**config.mk**
```make
export PLATFORM = ihp-sg13g2
export DESIGN_NAME = mem_bus_arbiter
export DESIGN_NICKNAME = d
export VERILOG_FILES = /design/src/rtl/mem_bus_arbiter_pkg.sv /design/src/rtl/mem_bus_arbiter_lane_steer.sv /design/src/rtl/mem_bus_arbiter.sv
export SDC_FILE = /design/constraint.sdc
export NUM_CORES = 1
export LEC_CHECK = 0
export BUFFER_PORTS_ARGS = -buffer_cell sg13g2_buf_2
export CELL_PAD_IN_SITES_DETAIL_PLACEMENT = 1
export CELL_PAD_IN_SITES_GLOBAL_PLACEMENT = 1
export CORE_MARGIN = 18
export CORE_UTILIZATION = 43
export DETAILED_ROUTE_END_ITERATION = 12
export PLACE_DENSITY_LB_ADDON = 0.25
export SLEW_MARGIN = 20
export SYNTH_ARGS = -nofsm -noshare
export SYNTH_HDL_FRONTEND = slang
export SYNTH_HIERARCHICAL = 1
export SYNTH_SLANG_ARGS = --single-unit
```
**constraint.sdc**
```tcl
create_clock -name clk -period 3.4 [get_ports clk]
set_clock_uncertainty 0.05 [all_clocks]
set_input_delay 0.68 -clock clk [delete_from_list [all_inputs] [get_ports clk]]
set_output_delay 0.68 -clock clk [all_outputs]
set_load 0.1 [all_outputs]
```
**src/rtl/mem_bus_arbiter_pkg.sv**
```systemverilog
// Shared types and helpers for the memory bus arbiter.
package mem_bus_arbiter_pkg;

   localparam int unsigned BUS_DATA_W = 32;

   typedef enum logic [1:0] {
      SZ_BYTE = 2'd0,
      SZ_HALF = 2'd1,
      SZ_WORD = 2'd2
   } mem_size_t;

   typedef enum logic [1:0] {
      IDLE,
      BUS,
      DONE
   } arb_state_t;

   typedef enum logic {
      GNT_FETCH,
      GNT_DATA
   } grant_t;

   // Big-endian core word <-> little-endian bus word.
   function automatic logic [31:0] swap_endian(input logic [31:0] i_d);
      return {i_d[7:0], i_d[15:8], i_d[23:16], i_d[31:24]};
   endfunction

   // Misaligned half/word or reserved size.
   function automatic logic access_err(input logic [1:0] i_size, input logic [1:0] i_off);
      logic w_err;
      case (i_size)
         SZ_BYTE: w_err = 1'b0;
         SZ_HALF: w_err = i_off[0];
         SZ_WORD: w_err = (i_off != 2'b00);
         default: w_err = 1'b1;
      endcase
      return w_err;
   endfunction

endpackage

```
**src/rtl/mem_bus_arbiter_lane_steer.sv**
```systemverilog
// Byte-lane steering: byteenable, store lane placement and load extraction/extension.
module mem_bus_arbiter_lane_steer
   import mem_bus_arbiter_pkg::*;
(
   input  logic [1:0]  i_size,
   input  logic [1:0]  i_off,
   input  logic        i_signed,
   input  logic [31:0] i_wdata,
   input  logic [31:0] i_rdata,
   output logic [3:0]  o_be,
   output logic [31:0] o_wdata,
   output logic [31:0] o_rdata
);

   logic [7:0]  w_byte;
   logic [15:0] w_half;

   // Map access size and lane offset to enables, bus write data and extended load result.
   always_comb begin
      o_be    = '0;
      o_wdata = '0;
      o_rdata = '0;
      w_byte  = 8'(i_rdata >> {i_off, 3'b000});
      w_half  = '0;
      case (i_size)
         SZ_BYTE: begin
            o_be    = 4'b0001 << i_off;
            o_wdata = {24'b0, i_wdata[7:0]} << {i_off, 3'b000};
            o_rdata = {{24{i_signed & w_byte[7]}}, w_byte};
         end
         SZ_HALF: begin
            if (i_off[1]) begin
               o_be    = 4'b1100;
               o_wdata = {i_wdata[7:0], i_wdata[15:8], 16'b0};
               w_half  = {i_rdata[23:16], i_rdata[31:24]};
            end else begin
               o_be    = 4'b0011;
               o_wdata = {16'b0, i_wdata[7:0], i_wdata[15:8]};
               w_half  = {i_rdata[7:0], i_rdata[15:8]};
            end
            o_rdata = {{16{i_signed & w_half[15]}}, w_half};
         end
         SZ_WORD: begin
            o_be    = 4'b1111;
            o_wdata = swap_endian(i_wdata);
            o_rdata = swap_endian(i_rdata);
         end
         default: begin
            o_be    = '0;
         end
      endcase
   end

endmodule

```
**src/rtl/mem_bus_arbiter.sv**
```systemverilog
// Round-robin arbiter sharing one Avalon-MM master between instruction fetch and load/store.
module mem_bus_arbiter
   import mem_bus_arbiter_pkg::*;
#(
   parameter int unsigned ADDR_W = 32,
   parameter int unsigned DATA_W = 32
) (
   input  logic              clk,
   input  logic              reset_i,
   input  logic              fetch_req_i,
   input  logic [ADDR_W-1:0] fetch_addr_i,
   output logic              fetch_done_o,
   output logic [DATA_W-1:0] fetch_data_o,
   input  logic              data_req_i,
   input  logic              data_we_i,
   input  logic [1:0]        data_size_i,
   input  logic              data_signed_i,
   input  logic [ADDR_W-1:0] data_addr_i,
   input  logic [DATA_W-1:0] data_wdata_i,
   output logic              data_done_o,
   output logic [DATA_W-1:0] data_rdata_o,
   output logic              data_err_o,
   output logic              busy_o,
   output logic [ADDR_W-1:0] address_o,
   output logic              read_o,
   output logic              write_o,
   input  logic              waitrequest_i,
   output logic [DATA_W-1:0] writedata_o,
   output logic [3:0]        byteenable_o,
   input  logic [DATA_W-1:0] readdata_i
);

   arb_state_t        r_state;
   arb_state_t        w_next;
   grant_t            r_last;
   grant_t            r_gnt;
   grant_t            w_grant;
   logic              w_fire;
   logic              w_err;

   logic [1:0]        r_size;
   logic [1:0]        r_off;
   logic              r_signed;
   logic              r_we;
   logic [DATA_W-1:0] r_wdata;
   logic [ADDR_W-1:0] r_address;
   logic              r_read;
   logic              r_write;
   logic              r_fetch_done;
   logic [DATA_W-1:0] r_fetch_data;
   logic              r_data_done;
   logic [DATA_W-1:0] r_data_rdata;
   logic              r_data_err;

   logic [3:0]        w_be;
   logic [DATA_W-1:0] w_wdata;
   logic [DATA_W-1:0] w_rdata;
   logic              w_unused_fetch_lsb;

   // Fetches are always word-aligned word reads; the low address bits are dropped.
   assign w_unused_fetch_lsb = ^fetch_addr_i[1:0];

   mem_bus_arbiter_lane_steer u_lane_steer (
      .i_size   (r_size),
      .i_off    (r_off),
      .i_signed (r_signed),
      .i_wdata  (r_wdata),
      .i_rdata  (readdata_i),
      .o_be     (w_be),
      .o_wdata  (w_wdata),
      .o_rdata  (w_rdata)
   );

   // Next-state and grant selection; requests are only looked at in IDLE.
   always_comb begin
      w_next  = r_state;
      w_grant = r_gnt;
      w_fire  = 1'b0;
      w_err   = 1'b0;
      case (r_state)
         IDLE: begin
            if (fetch_req_i && data_req_i) begin
               w_grant = (r_last == GNT_FETCH) ? GNT_DATA : GNT_FETCH;
            end else if (fetch_req_i) begin
               w_grant = GNT_FETCH;
            end else if (data_req_i) begin
               w_grant = GNT_DATA;
            end
            w_fire = fetch_req_i | data_req_i;
            if (w_fire) begin
               w_err  = (w_grant == GNT_DATA) && access_err(data_size_i, data_addr_i[1:0]);
               w_next = w_err ? DONE : BUS;
            end
         end
         BUS: begin
            if (!waitrequest_i) begin
               w_next = DONE;
            end
         end
         DONE: begin
            w_next = IDLE;
         end
         default: begin
            w_next = IDLE;
         end
      endcase
   end

   // State register and round-robin history.
   always_ff @(posedge clk or negedge reset_i) begin
      if (!reset_i) begin
         r_state <= IDLE;
         r_last  <= GNT_DATA;
      end else begin
         r_state <= w_next;
         if (w_fire) begin
            r_last <= w_grant;
         end
      end
   end

   // Payload latch, registered bus strobes and completion outputs.
   always_ff @(posedge clk or negedge reset_i) begin
      if (!reset_i) begin
         r_gnt        <= GNT_DATA;
         r_size       <= '0;
         r_off        <= '0;
         r_signed     <= 1'b0;
         r_we         <= 1'b0;
         r_wdata      <= '0;
         r_address    <= '0;
         r_read       <= 1'b0;
         r_write      <= 1'b0;
         r_fetch_done <= 1'b0;
         r_fetch_data <= '0;
         r_data_done  <= 1'b0;
         r_data_rdata <= '0;
         r_data_err   <= 1'b0;
      end else begin
         r_fetch_done <= 1'b0;
         r_data_done  <= 1'b0;
         if (w_fire) begin
            r_gnt <= w_grant;
            if (w_grant == GNT_FETCH) begin
               r_size    <= SZ_WORD;
               r_off     <= '0;
               r_signed  <= 1'b0;
               r_we      <= 1'b0;
               r_wdata   <= '0;
               r_address <= {fetch_addr_i[ADDR_W-1:2], 2'b00};
               r_read    <= 1'b1;
            end else begin
               r_size    <= data_size_i;
               r_off     <= data_addr_i[1:0];
               r_signed  <= data_signed_i;
               r_we      <= data_we_i;
               r_wdata   <= data_wdata_i;
               r_address <= {data_addr_i[ADDR_W-1:2], 2'b00};
               if (w_err) begin
                  r_data_done  <= 1'b1;
                  r_data_err   <= 1'b1;
                  r_data_rdata <= '0;
               end else begin
                  r_read  <= ~data_we_i;
                  r_write <= data_we_i;
               end
            end
         end else if (r_state == BUS && !waitrequest_i) begin
            r_read  <= 1'b0;
            r_write <= 1'b0;
            if (r_gnt == GNT_FETCH) begin
               r_fetch_done <= 1'b1;
               r_fetch_data <= swap_endian(readdata_i);
            end else begin
               r_data_done  <= 1'b1;
               r_data_err   <= 1'b0;
               r_data_rdata <= r_we ? '0 : w_rdata;
            end
         end
      end
   end

   assign fetch_done_o = r_fetch_done;
   assign fetch_data_o = r_fetch_data;
   assign data_done_o  = r_data_done;
   assign data_rdata_o = r_data_rdata;
   assign data_err_o   = r_data_err;
   assign busy_o       = (r_state != IDLE);
   assign address_o    = r_address;
   assign read_o       = r_read;
   assign write_o      = r_write;
   assign byteenable_o = (r_read | r_write) ? w_be : '0;
   assign writedata_o  = r_write ? w_wdata : '0;

endmodule

```
### After elaboration in Yosys (flattened, before gate mapping)

Cells that the tools add are included.

| cells by class | value |
|---|---|
| mux-type cells | 56 |
| bitwise gates (word level) | 7 |
| reductions and logical operators | 16 |
| eq/ne operators | 11 |
| shifts and indexed selects | 3 |

Operator list:

| cell | count |
|---|---|
| $mux W32 | 10 |
| $pmux W32 S3 | 2 |
| $mux W1 | 32 |
| $mux W16 | 2 |
| $shl A8 B5 Y32 | 1 |
| $shr A32 B5 Y8 | 1 |
| $pmux W4 S3 | 1 |
| $mux W2 | 5 |
| $mux W4 | 2 |
| $ne A2 B2 Y1 const B | 4 |
| $reduce_bool A2 Y1 | 4 |
| $eq A2 B1 Y1 const B | 3 |
| $logic_not A2 Y1 | 3 |
| $reduce_and A3 Y1 | 2 |
| $eq A2 B2 Y1 const B | 2 |
| $pmux W2 S2 | 1 |
| $reduce_and A2 Y1 | 2 |
| $reduce_and A4 Y1 | 1 |
| $shl A1 B2 Y4 const A | 1 |
| $logic_and A1 B1 Y1 | 3 |
| $ne A3 B3 Y1 const B | 1 |
| $not A1 Y1 | 3 |
| $pmux W1 S3 | 1 |
| $and A1 B1 Y1 | 2 |
| 3 further kinds | 4 |

| word-level totals | value |
|---|---|
| output and inout port bits | 138 |
| input port bits | 137 |
| register bits after elaboration | 142 |

### Longest topological paths before layout

| depth | value |
|---|---|
| depth after elaboration | 10 |
| gate-level depth with buffers | 9 |
| mapped depth without buffers | 6 |

### Modules after synthesis

Netlist, hierarchy kept.

By module, submodules not included:

| module | cells an instance | sequential area each (um^2) | area an instance (um^2) | instances |
|---|---|---|---|---|
| mem_bus_arbiter | 563 | 6858.4 | 11157.4 | 1 |
| mem_bus_arbiter_lane_steer | 204 | 0.0 | 1860.0 | 1 |

### Worst setup path after synthesis

Ideal clock, no wire load.

| path | value |
|---|---|
| path kind | reg-to-output |
| start | register r_size[0] |
| end | output port byteenable_o[0] |
| setup slack | 1164 ps |
| data arrival time | 1506 ps |
| cell stages (with the launch flop) | 6 |
| path buffers | 1 |
| cell sequence | dfrbpq_1 -> buf_16 -> nor3_2 -> nor2b_2 -> or3_1 -> nor2b_1 |

| between the ends | value |
|---|---|
| longest elaborated chain between the ends | 3 |
| elaborated cells between the ends (all ways) | 5 |
| classes of those cells | 2 x eq/ne; 2 x mux; 1 x reduce/logical |

Ends and longest elaborated chain:

| what | line | text |
|---|---|---|
| start, declared | mem_bus_arbiter.sv:41 | `logic [1:0] r_size;` |
| start signal, assigned | mem_bus_arbiter.sv:153 | `r_size <= data_size_i;` |
| $eq A2 B2 Y1, or another cell as far along | mem_bus_arbiter_lane_steer.sv:25 | `case (i_size)` |
| $pmux W4 S3 (*) | mem_bus_arbiter_lane_steer.sv:25 |  |
| via w_be[0] | mem_bus_arbiter.sv:55 | `logic [3:0] w_be;` |
| $mux W4 (*) | mem_bus_arbiter.sv:192 | `assign byteenable_o = (r_read \| r_write) ? w_be : '0;` |
| end, declared | mem_bus_arbiter.sv:29 | `output logic [3:0] byteenable_o,` |

Mark *: on every way through the listed nets, which the timed path passes. The rest lies on a longest branch.

### Worst setup path after layout

| path | value |
|---|---|
| start | register r_size[1] |
| end | output port writedata_o[2] |

| between the ends | value |
|---|---|
| longest elaborated chain between the ends | 3 |
| elaborated cells between the ends (all ways) | 5 |
| classes of those cells | 2 x eq/ne; 2 x mux; 1 x reduce/logical |

Ends and longest elaborated chain:

| what | line | text |
|---|---|---|
| $eq A2 B2 Y1, or another cell as far along | mem_bus_arbiter_lane_steer.sv:25 |  |
| $pmux W32 S3 (*) | mem_bus_arbiter_lane_steer.sv:25 |  |
| via w_wdata[2] | mem_bus_arbiter.sv:56 | `logic [DATA_W-1:0] w_wdata;` |
| $mux W32 (*) | mem_bus_arbiter.sv:193 | `assign writedata_o = r_write ? w_wdata : '0;` |
| end, declared | mem_bus_arbiter.sv:28 | `output logic [DATA_W-1:0] writedata_o,` |

Marks and branches as above.

==> results.json <==
{
  "run_status": "complete, but fails checks",
  "violations": "fanout limit",
  "grtUsagemetal2_pct": 27.05,
  "period_needed_ns": 2.615,
  "routedWlPerCell_um": 31.59,
  "fmax_mhz": 382.4,
  "syn_avg_cell_area_sq_um": 16.98,
  "p_per_area_mw_per_mm2": 597.9,
  "fin_area_sq_mm": 0.01705,
  "num_rows": 45,
  "grt_setup_unrepaired": "no",
  "final-setup-viol-count": 0,
  "syn_area_sq_mm": 0.01302,
  "use_metal4_pct": 0,
  "initial_utilization_pct": 44.05,
  "grt_use_total_pct": 10.63,
  "final_nets": 1264,
  "grt_pass1_vias": 7176,
  "place.gp.congestion": 0.6043,
  "ff2ff_setup_slack_ns": 1.69,
  "worstMarginPinSlew_ns": 0.6581,
  "cts_setup_buffers": 0,
  "cts.path.max_buffers": 3,
  "critPathRequiredTime_ns": 2.67,
  "antenna_found_initial": 0,
  "dr.pass1.iters": 4,
  "final_common_cell": "buf_2",
  "drtIter0Drc": 392,
  "tap_cells": 0,
  "mostFrequentLayoutCells": "273 x buf_2, 140 x dfrbpq_1, 106 x nand2_1",
  "placed_cells": 1076,
  "drtAntennaViolNets": 0,
  "leakagePower_nw": 792.7,
  "clock-sinks": 140,
  "cts_buffers": 49,
  "dieHeight_um": 210.0,
  "num_vias": 6679,
  "cts_resized": 0,
  "grt_max_degree": 17,
  "syn_inst": 767,
  "ys_seq_elements": 140,
  "cts_max_level": 5,
  "report.final.slew_viol_count": 0,
  "cp_max_fo": 8,
  "core_area_sq_mm": 0.02956,
  "cts_tree": "built",
  "grt_pass1_wl_um": 53250,
  "slew_headroom_pct": 73.75,
  "ys_seq_area_share_pct": 52.69,
  "routed_wl_um": 35920,
  "cp_data_arrival_time_ns": 1.89,
  "port_buffers": 270,
  "yosysWarnings": 4,
  "ctsHoldBuffers": 0,
  "fin_cells": 1137,
  "grt_util_metal3_pct": 16.62,
  "detailed_place.area_sq_mm": 0.01548,
  "finalPower_mw": 10.20,
  "max_cap_viol_count": 0,
  "synthDistinctLibCells": 28,
  "clk_pin_slew_ns": 0.02,
  "clock_latency_ns": 0.37,
  "via_per_inst": 5.874,
  "hold_ws_ns": 0.2291,
  "grt-busiest-layer": "Metal2",
  "worstSetupPathType": "register to output port",
  "dp_hpwl_um": 29060,
  "hold_violations": 0,
  "fanout_violations": 1,
  "dieArea_sq_mm": 0.04410,
  "synth_top_area_share_pct": 52.69,
  "drc_errors": 0,
  "synth_area_leaders": "dfrbpq_1 53%, o21ai_1 6.8%, a22oi_1 6.2%",
  "grt_overflow_total": 0,
  "drive_gt1_share_pct": 29.20,
  "pin_count": 275,
  "netlist.top_cell.by_area": "dfrbpq_1",
  "hp-class": "register to register",
  "root_buffer": "buf_8",
  "fin_crit_sh_pct": 76.91,
  "areaGrowthSynthToFinish_pct": 30.96,
  "cp-start-kind": "register",
  "tns_ns": 0,
  "cp-end-kind": "output port",
  "antenna_cells": 0,
  "peakVddDrop_mv": 5.830,
  "die_w_um": 210.0
}
==> registers in the layout, summed over array words and instances, names as in the netlist <==
| name | count |
|---|---|
| address_o | 30 |
| data_done_o | 1 |
| data_err_o | 1 |
| data_rdata_o | 32 |
| fetch_data_o | 32 |
| fetch_done_o | 1 |
| r_gnt | 1 |
| r_off | 2 |
| r_signed | 1 |
| r_size | 2 |
| r_state | 2 |
| r_wdata | 32 |
| r_we | 1 |
| read_o | 1 |
| write_o | 1 |
==> cell usage after synthesis <==
master,n
a21o_1,38
a21oi_1,4
a221oi_1,1
a22oi_1,74
and2_1,79
buf_1,28
buf_16,1
buf_2,16
buf_4,13
buf_8,7
dfrbpq_1,140
inv_1,39
mux2_1,36
mux2_2,1
nand2_1,106
nand2_2,1
nand2b_1,4
nand2b_2,2
nand3_1,33
nor2_1,11
nor2b_1,20
nor2b_2,2
nor3_1,1
nor3_2,4
o21ai_1,98
or2_1,5
or3_1,2
tielo,1
==> per-stage QoR <==
| step | utilization, % | setup slack [ns] |
|---|---|---|
| floorplan | - | 1.164 |
| global placement | 52.38 | 1.176 |
| detailed placement | 52.38 | 1.138 |
| CTS | 57.69 | 0.7457 |
| global route | 57.69 | 0.6218 |
| finish | 57.69 | 0.7850 |
==> logic make-up after synthesis <==
family | count (synthesis) | share of synthesized area, %
AOI/OAI and AO/OA | 215 | 17.09
buffers and inverters | 104 | 7.373
DFF | 140 | 52.69
muxes | 37 | 5.171
other | 1 | 0.05575
and+or+nand+nor | 270 | 17.62
==> report_power, final <==
group / total, mW / internal (mW) / switching (mW)
Clock: 2.00 / 1.40 / 0.596
Combinational: 4.51 / 1.11 / 3.40
Sequential: 3.69 / 3.36 / 0.325
==> worst max-delay path: stages (launching register included) <==
cell      delay (ns)
dfrbpq_1        0.25
nor2b_1         0.25
buf_1           0.18
buf_1           0.17
buf_1           0.19
a22oi_1         0.11
nand2_1         0.05
and2_1          0.10
buf_2           0.22
==> worst paths after layout <==
check,startpoint,to,cells after the start
worst max-delay path,r_size[1],writedata_o[2],8
worst min-delay path,address_o[31],address_o[31],2
worst max register to register,r_state[1],fetch_data_o[8],5
worst min register to register,address_o[31],address_o[31],2
max in group asynchronous,reset_i,data_rdata_o[1],4
min in group asynchronous,reset_i,r_wdata[7],1
==> area by class of cell <==
type | instances | area, sq um
fill | 1985 | 12500
sequential | 140 | 6858
multi-input combinational | 522 | 5195
timing repair buffer | 373 | 3202
clock buffer | 49 | 1504
inverter | 39 | 212.3
clock inverter | 12 | 65.32
tie | 2 | 14.52
==> layer usage <==
metal	part of all wire (%)	wire length, um
Metal5	0.0084	3
Metal4	2.6	935
Metal2	54	19320
Metal3	44	15660
(Power assumes the default switching activity.)
